--- config.mk ---
export PLATFORM = ihp-sg13g2
export DESIGN_NAME = mvm_host_regfile
export DESIGN_NICKNAME = d
export VERILOG_FILES = /design/src/rtl/mvm_pkg.sv /design/src/rtl/mvm_host_regfile.sv
export SDC_FILE = /design/constraint.sdc
export NUM_CORES = 1
export LEC_CHECK = 0
export BUFFER_PORTS_ARGS = -buffer_cell sg13g2_buf_2
export CAP_MARGIN = 20
export CORE_MARGIN = 20
export CORE_UTILIZATION = 50
export CTS_CLUSTER_SIZE = 4
export DETAILED_ROUTE_END_ITERATION = 16
export PLACE_DENSITY = 0.69
export SYNTH_ARGS = -nofsm -noshare
export SYNTH_HDL_FRONTEND = slang
export SYNTH_SLANG_ARGS = --single-unit
export TNS_END_PERCENT = 5
--- constraint.sdc ---
create_clock -name clk -period 2.3 [get_ports clk]
set_input_delay 0.69 -clock clk [delete_from_list [all_inputs] [get_ports clk]]
set_output_delay 0.69 -clock clk [all_outputs]
set_load 0.05 [all_outputs]
--- src/rtl/mvm_pkg.sv ---
// Shared constants and FSM state encoding for the MVM host streamer.
package mvm_pkg;
   localparam int DIM    = 4;
   localparam int IDX_W  = 2;
   localparam int DATA_W = 8;
   localparam int NENT   = DIM * DIM;
   localparam int FLAT_W = 2 * IDX_W;

   localparam logic [IDX_W-1:0]  EOM_ROW  = 2'd3;
   localparam logic [IDX_W-1:0]  EOM_COL  = 2'd3;
   localparam logic [FLAT_W-1:0] LAST_IDX = '1;

   typedef enum logic [2:0] {
      IDLE, SCAN, SEND, EOM, RECV, DONE
   } state_e;
endpackage

--- src/rtl/mvm_host_regfile.sv ---
// 4x4 matrix storage: synchronous write, combinational read, cleared on reset.
module mvm_host_regfile
   import mvm_pkg::*;
(
   input  logic              clk,
   input  logic              rst_n,
   input  logic              we,
   input  logic [FLAT_W-1:0] waddr,
   input  logic [DATA_W-1:0] wdata,
   input  logic [FLAT_W-1:0] raddr,
   output logic [DATA_W-1:0] rdata
);
   logic [NENT-1:0][DATA_W-1:0] mem_q;

   always_ff @(posedge clk) begin
      if (!rst_n)  mem_q <= '0;
      else if (we) mem_q[waddr] <= wdata;
   end

   assign rdata = mem_q[raddr];
endmodule

## Yosys cells after proc, flatten, opt, wreduce, memory -nomap -nowiden

Index checks and enable logic that the tools add are counted.

- Logic and storage cells: 25
- Input port bits: 19
- Output and inout port bits: 8
- Bits in registers: 128

- Reduce and logical (&&, ||, !) cells: 1
- Multiplexer cells: 5
- Magnitude comparators: 3

Operators by type and width:

| kind | number |
|---|---|
| bitwise mux 128 bit | 1 |
| binary-select mux 8 bit (select 4 bit) | 1 |
| demux 8 bit (select 4 bit) | 1 |
| two-way mux 8 bit | 2 |
| less-than comparator 4 x 5 -> 1 bit (second input constant) | 2 |
| >= comparator 4 x 1 -> 1 bit (second input constant) | 1 |
| logical AND 1 bit | 1 |

## Logic depth before layout (Yosys ltp)

Gate-level depths: netlist of the first run.

- Depth after elaboration: 5
- Depth in mapped cells: 6
- Depth with buffers taken out: 4

## Worst setup path after synthesis of the first run

Ideal clock, no wire load.

- Path kind: input -> output
- Start: in raddr[2]
- End: out rdata[2]
- Buffers on the path: 2
- Stages: 5
- Required time: 1610 ps
- Arrival: 1570 ps
- Setup slack: 40 ps
- Cells stage by stage: buf_2 -> buf_2 -> mux4_1 -> a22oi_1 -> nand2_1

- Cells in the longest elaborated chain, start to end: 2

Ends and longest elaborated chain:

| item | line | text |
|---|---|---|
| start, declared | mvm_host_regfile.sv:10 | `input logic [FLAT_W-1:0] raddr,` |
| binary-select mux 8 bit (select 4 bit) | mvm_host_regfile.sv:20 | `assign rdata = mem_q[raddr];` |
| two-way mux 8 bit (not written as such) | mvm_host_regfile.sv:20 |  |
| end, declared | mvm_host_regfile.sv:11 | `output logic [DATA_W-1:0] rdata` |

No other way between the ends. The select of a mux whose other input is x is not followed.

## Final worst setup path of the first run

- Start: in raddr[2]
- End: out rdata[5]

The elaborated chain is that of the path after synthesis.

==> results of run 1 <==
## tightest hold or removal path: stages, from the launching register on
cell      delay (ns)
dfrbpq_1        0.17
mux2_1          0.11
and2_1          0.07
## cell usage after synthesis, drive strengths merged, types with 2 or more instances
library cell / number / area [sq um]
mux2: 128 / 2351
and2: 129 / 1170
nand2: 9 / 65.32
a22oi: 16 / 173.6
nand2b: 3 / 27.22
nor2: 10 / 72.58
dfrbpq: 128 / 6271
mux4: 32 / 1219
nand3b: 2 / 25.40
buf: 60 / 950.7
nor2b: 2 / 18.14
nor3: 6 / 76.20
## timing repair
action	CTS	global route
gates resized for setup	2	10
pin swaps	0	1
endpoints found under the setup margin	1	8
hold buffers	0	0
## per-stage QoR
stage               setup TNS [ns]  worst slack, ns
floorplan                        0          0.03961
global placement          -0.01312        -0.007706
detailed placement        -0.02742         -0.02742
CTS                              0         0.004658
global route                     0          0.01931
finish                           0          0.06192
## report_power, final
| group | internal, uW | total (uW) | switching, uW |
|---|---|---|---|
| clock network | 2060 | 2890 | 834 |
| registers | 3050 | 3060 | 9.11 |
| logic | 146 | 289 | 142 |
| total | 5260 | 6240 | 986 |
## per-layer routing
metal | track usage [%] | routed length, microns | up-vias
Metal3 | 13.31 | 10440 | 30
Metal2 | 18.42 | 11240 | 1975
Metal1 | - | - | 2292
Metal4 | 0.09131 | 189 | 0
Metal5 | 0 | 0 | -
## worst min path at each step
stage / start / to / slack, ns / cells past startpoint
floorplan: mem_q[91] / mem_q[91] / 0.37 / 2
global placement: mem_q[69] / mem_q[69] / 0.38 / 2
detailed placement: mem_q[101] / mem_q[101] / 0.38 / 2
CTS: mem_q[3] / mem_q[3] / 0.39 / 2
global route: mem_q[6] / mem_q[6] / 0.40 / 2
finish: mem_q[44] / mem_q[44] / 0.38 / 2
## final cells by class
class | instances | area share, %
Timing Repair Buffer | 106 | 7.170
Sequential cell | 128 | 41.78
Tie cell | 128 | 6.190
Clock buffer | 49 | 10.02
Multi-Input combinational cell | 339 | 34.83
## cells by family after synthesis
kind of cell    count (synthesis)  share of synthesized area, %
buf+inv                        60                         7.638
compound gates                 16                         1.394
simple gates                  163                         11.85
flops                         128                         50.37
other cells                     1                       0.05830
mux                           160                         28.69
==> results.json, run 1 <==
{
  "drt_iter0_drc": 147,
  "maxSlewHeadroom_pct": 84.62,
  "viasPerCell": 5.729,
  "path_cells": "buf_4 > buf_1 > mux4_1 > a22oi_1 > nand2_1 > buf_2",
  "fin_skew_ns": 0,
  "report.power.total_uw": 6244,
  "start_util_pct": 51.02,
  "cp_max_fo": 5,
  "power_density_nw_per_um2": 416.1,
  "drtAntennaViolNets": 0,
  "tightest_slew_ns": 0.3858,
  "final_util_pct": 61.50,
  "r2r_start": "mem_q[21]",
  "syn-instance-count": 528,
  "synth_seq_cells": 128,
  "num_antenna_cells": 0,
  "rsz0062_at_grt": "false",
  "taps": 0,
  "die_w_microns": 197.8,
  "reg2reg_slack_ns": 1.79,
  "endpoint": "rdata[5]",
  "drv_fanout": 1,
  "cp_top_family": "buffers and inverters",
  "grt_max_degree": 17,
  "dpl_cell_area_sq_um": 13420,
  "syn_area_per_cell_sq_um": 23.58,
  "startpoint_type": "input port",
  "critPathKind": "in2out",
  "coreArea_sq_um": 24400,
  "clockBufferDepth": 3,
  "post_drt_wl_per_cell_microns": 29.16,
  "io_pins": 27,
  "cts_buffers": 49,
  "nNetsFinal": 771,
  "routed_wl_microns": 21870,
  "top_regs": "mem_q (128)",
  "syn_area_sq_um": 12450,
  "violations": "fanout limit",
  "root_buffer": "buf_8",
  "clkTransAtPathRegs_ns": 0.02,
  "cts_max_level": 5,
  "cpMaxStageDelayCell": "buf_2",
  "grt_antenna_before_repair": 0,
  "drc": 0,
  "slew_viol_final": 0,
  "final_cell_mix": "and2_1, dfrbpq_1, tiehi, mux2_1, buf_1",
  "drt_first_pass_iters": 4,
  "num-fill-cells": 1163,
  "clk_latency_ns": 0.37,
  "cts_tree": "built",
  "max_freq_ghz": 0.4468,
  "critPathLaunch": "raddr[2]",
  "path_buf_inv": 3,
  "postCtsSetupRepairBufs": 0,
  "vias": 4297,
  "yosys_warnings": 1,
  "grt_overflow": 0,
  "port_buffers": 26,
  "final_cell_area_sq_um": 15010,
  "finalSetupViolCount": 0,
  "crit_cells": 6,
  "place_inst": 701,
  "status": "complete, but fails checks",
  "synthToLayoutAreaGrowth_pct": 20.55,
  "die-area_sq_um": 39120,
  "cpPeakStageDelay_ns": 0.18,
  "regToRegEndpoint": "mem_q[21]",
  "seqCellArea_sq_um": 6271,
  "drive_gt1_share_pct": 15.20,
  "rows": 41,
  "dp_hpwl_microns": 15630,
  "period_share_pct": 97.31,
  "layout.cells.non_filler": 750,
  "largest_register": "mem_q",
  "grt_pass1_vias": 4723,
  "ys_seq_area_share_pct": 50.37,
  "reg2regPathDepth": 2,
  "grtUsageTotal_pct": 7.816,
  "maxCapViolations": 0,
  "hold_violations": 0,
  "cts_sinks": 128,
  "multi_input_area_sq_um": 5227,
  "critPathRequiredTime_ns": 1.61,
  "hold_class": "reg2reg",
  "p_leak_uw": 0.7001,
  "holdWs_ns": 0.3839,
  "min_period_ns": 2.238,
  "max-vdd-ir-drop_mv": 4.026,
  "final_common_cell": "and2_1",
  "place_congestion": 0.4938,
  "cp.arrival_ns": 1.55,
  "largest_reg_flops": 128,
  "grt_pass1_wl_microns": 33960,
  "endpoint_kind": "primary output",
  "die_y_microns": 197.8,
  "synth_flop_cell": "dfrbpq_1",
  "ys_types": 20
}
(Power assumes the default switching activity.)
==> run 2, diff against run 1 <==
--- a/config.mk
+++ b/config.mk
@@ -5,6 +5,7 @@
 export SDC_FILE = /design/constraint.sdc
 export NUM_CORES = 1
 export LEC_CHECK = 0
+export ABC_AREA = 1
 export BUFFER_PORTS_ARGS = -buffer_cell sg13g2_buf_2
 export CAP_MARGIN = 20
 export CORE_MARGIN = 20
@@ -12,6 +13,7 @@
 export CTS_CLUSTER_SIZE = 4
 export DETAILED_ROUTE_END_ITERATION = 16
 export PLACE_DENSITY = 0.69
+export SLEW_MARGIN = 20
 export SYNTH_ARGS = -nofsm -noshare
 export SYNTH_HDL_FRONTEND = slang
 export SYNTH_SLANG_ARGS = --single-unit
==> run 2 against run 1 <==
The flow still finishes with violations (fanout limit). Via count rose by 45%. Power rose by 2.2%. Sequential power barely moved. Critical path depth grew 3. Utilization is 3.8 points higher. Critical path type unchanged. Critical endpoint is now rdata[2].
==> results.json, run 2 <==
{
  "dr_wl_metal3_microns": 11110,
  "pre_cts_slack_ns": -0.03885,
  "final_cell_mix": "nand2_1, inv_1",
  "maxCapViolations": 0,
  "syn_area_sq_um": 12380,
  "yosysMostFrequentCell": "nand2_1",
  "clkPwrFrac_pct": 45.3,
  "synthToLayoutAreaGrowth_pct": 25.21,
  "num_antenna_cells": 0,
  "holdBufCountCts": 0,
  "min_period_ns": 2.249,
  "clkTransAtPathRegs_ns": 0.02,
  "power_density_nw_per_um2": 411.7,
  "die_w_microns": 197.4,
  "hold_class": "reg2reg",
  "dp_hpwl_microns": 18990,
  "holdWs_ns": 0.2862,
  "wl_metal2_microns": 13040,
  "period_share_pct": 97.80,
  "drc": 0,
  "root_buffer": "buf_8",
  "reg2reg_slack_ns": 1.86,
  "cts_sinks": 128,
  "vias": 6221,
  "rsz0062_at_grt": "true",
  "place_congestion": 0.4935,
  "violations": "fanout limit",
  "cp.arrival_ns": 1.56,
  "grt_overflow": 0,
  "synth_top_area_share_pct": 50.65,
  "synth_comb_area_leader": "simple AND/OR/NAND/NOR gates",
  "grt_max_degree": 17,
  "nNetsFinal": 1137,
  "cts_buffers": 49,
  "viasPerCell": 5.574,
  "start_util_pct": 52.16,
  "grt_pass1_wl_microns": 39410,
  "ys_types": 18,
  "slew_viol_final": 0,
  "synth-xor-area-share_pct": 0,
  "yosysTopAreaCell": "dfrbpq_1",
  "max_freq_ghz": 0.4446,
  "coreArea_sq_um": 23730,
  "max-vdd-ir-drop_mv": 6.041,
  "comb_power_share_pct": 6.4,
  "p_leak_uw": 0.5999,
  "endpoint_kind": "primary output",
  "drv_fanout": 1,
  "critPathLaunch": "raddr[2]",
  "fin_skew_ns": 0,
  "endpoint": "rdata[2]",
  "critPathKind": "in2out",
  "synthTopCellsByCount": "nand2_1, inv_1, a21oi_1, dfrbpq_1, o21ai_1",
  "io_pins": 27,
  "largest_register": "mem_q",
  "finalSetupViolCount": 0,
  "die-area_sq_um": 38950,
  "cts_tree": "built",
  "critPathRequiredTime_ns": 1.61,
  "report.power.total_uw": 6382,
  "cp_max_fo": 8,
  "drive_gt1_share_pct": 12.54,
  "die_y_microns": 197.4,
  "yosys.area_share.simple_pct": 18.86,
  "status": "complete, but fails checks",
  "clockBufferDepth": 3,
  "synth_compound_area_share_pct": 18.76,
  "yosys_warnings": 1,
  "post_drt_wl_per_cell_microns": 22.48,
  "hold_violations": 0,
  "sw_frac_of_total_pct": 17.32,
  "cts_max_level": 5,
  "routed_wl_microns": 25090,
  "startpoint_type": "input port",
  "largest_reg_flops": 128,
  "pwr-share-seq_pct": 48.4,
  "syn_area_per_cell_sq_um": 14.18,
  "final_cell_area_sq_um": 15500,
  "drt_first_pass_iters": 4,
  "top_regs": "mem_q (128)",
  "dpl_cell_area_sq_um": 13880,
  "clk_latency_ns": 0.36,
  "maxSlewHeadroom_pct": 89.54,
  "reg2regPathDepth": 2,
  "drtAntennaViolNets": 0,
  "grt_pass1_vias": 6082,
  "synth_flop_cell": "dfrbpq_1",
  "grt_antenna_before_repair": 0,
  "rows": 40,
  "tightest_slew_ns": 0.2623,
  "drt_iter0_drc": 356,
  "intPower_uw": 5276,
  "grtUsageTotal_pct": 8.783,
  "regToRegEndpoint": "mem_q[61]",
  "synthMuxAreaShare_pct": 0,
  "wl_metal4_microns": 933,
  "syn-instance-count": 873,
  "p_switching_uw": 1105,
  "setup_slack_ns": 0.05068,
  "final_common_cell": "nand2_1",
  "ys_seq_area_share_pct": 50.65,
  "taps": 0,
  "synth_seq_cells": 128,
  "synth.area.top_cells": "dfrbpq_1, a21oi_1, o21ai_1",
  "r2r_start": "mem_q[61]",
  "port_buffers": 26
}
[run 2: worst min-delay path by stage]
stage | start | slack (ns) | cells past startpoint | endpoint
2_1_floorplan | mem_q[101] | 0.27 | 2 | mem_q[101]
3_3_place_gp | mem_q[13] | 0.28 | 2 | mem_q[13]
3_5_place_dp | mem_q[45] | 0.28 | 2 | mem_q[45]
4_1_cts | mem_q[85] | 0.29 | 2 | mem_q[85]
5_1_grt | mem_q[85] | 0.30 | 2 | mem_q[85]
6_report | mem_q[69] | 0.29 | 2 | mem_q[69]
[run 2: logic make-up (layout without fill, tap and decap cells)]
logic type / count (synthesis) / in the layout
buffers and inverters: 207 / 323
DFF: 128 / 128
and+or+nand+nor: 281 / 281
AOI/OAI and AO/OA: 256 / 256
other: 1 / 128
[run 2: stage by stage]
stage | setup TNS, ns | util (%) | cells
global route | -0.005988 | 65.31 | 1116
global placement | -0.1070 | 58.49 | 1067
detailed placement | -0.1364 | 58.49 | 1067
floorplan | 0 | - | 1000
finish | 0 | 65.31 | 1116
CTS | 0 | 64.98 | 1116
[run 2: critical path: stages]
cell	delay (ns)
buf_2	0.10
buf_4	0.13
buf_4	0.12
nand2_1	0.07
nand3_1	0.07
nand3_1	0.12
nand3_1	0.06
nand2_1	0.06
buf_4	0.11
[run 2: metal layers]
layer   share of wire (%)  global-route usage [%]  vias up
Metal2                 52                   21.73     2774
Metal5              0.032                       0        -
Metal1                  -                       -     3282
Metal3                 44                   14.23      163
Metal4                3.7                       0        2
[run 2: repair_timing]
action	4_1_cts	5_1_grt
pin swaps	0	3
resized for setup	7	16
setup buffers	0	0
setup endpoints to repair	5	8
[run 2: power by group through the flow]
stage	Clock, uW	Sequential (uW)	Combinational [uW]
3_5_place_dp	0	3110	383
2_1_floorplan	0	3110	257
3_3_place_gp	0	3110	379
4_1_cts	2910	3090	391
5_1_grt	3040	3090	450
6_report	2890	3090	407
[run 2: area by class of cell]
class | instances | area, sq um
clock buffers | 49 | 1504
fillers | 1250 | 8232
repair buffers | 138 | 1368
tie cells | 128 | 929.0
inverters | 136 | 763.9
multi-input cells | 537 | 4665
flip-flops and latches | 128 | 6271
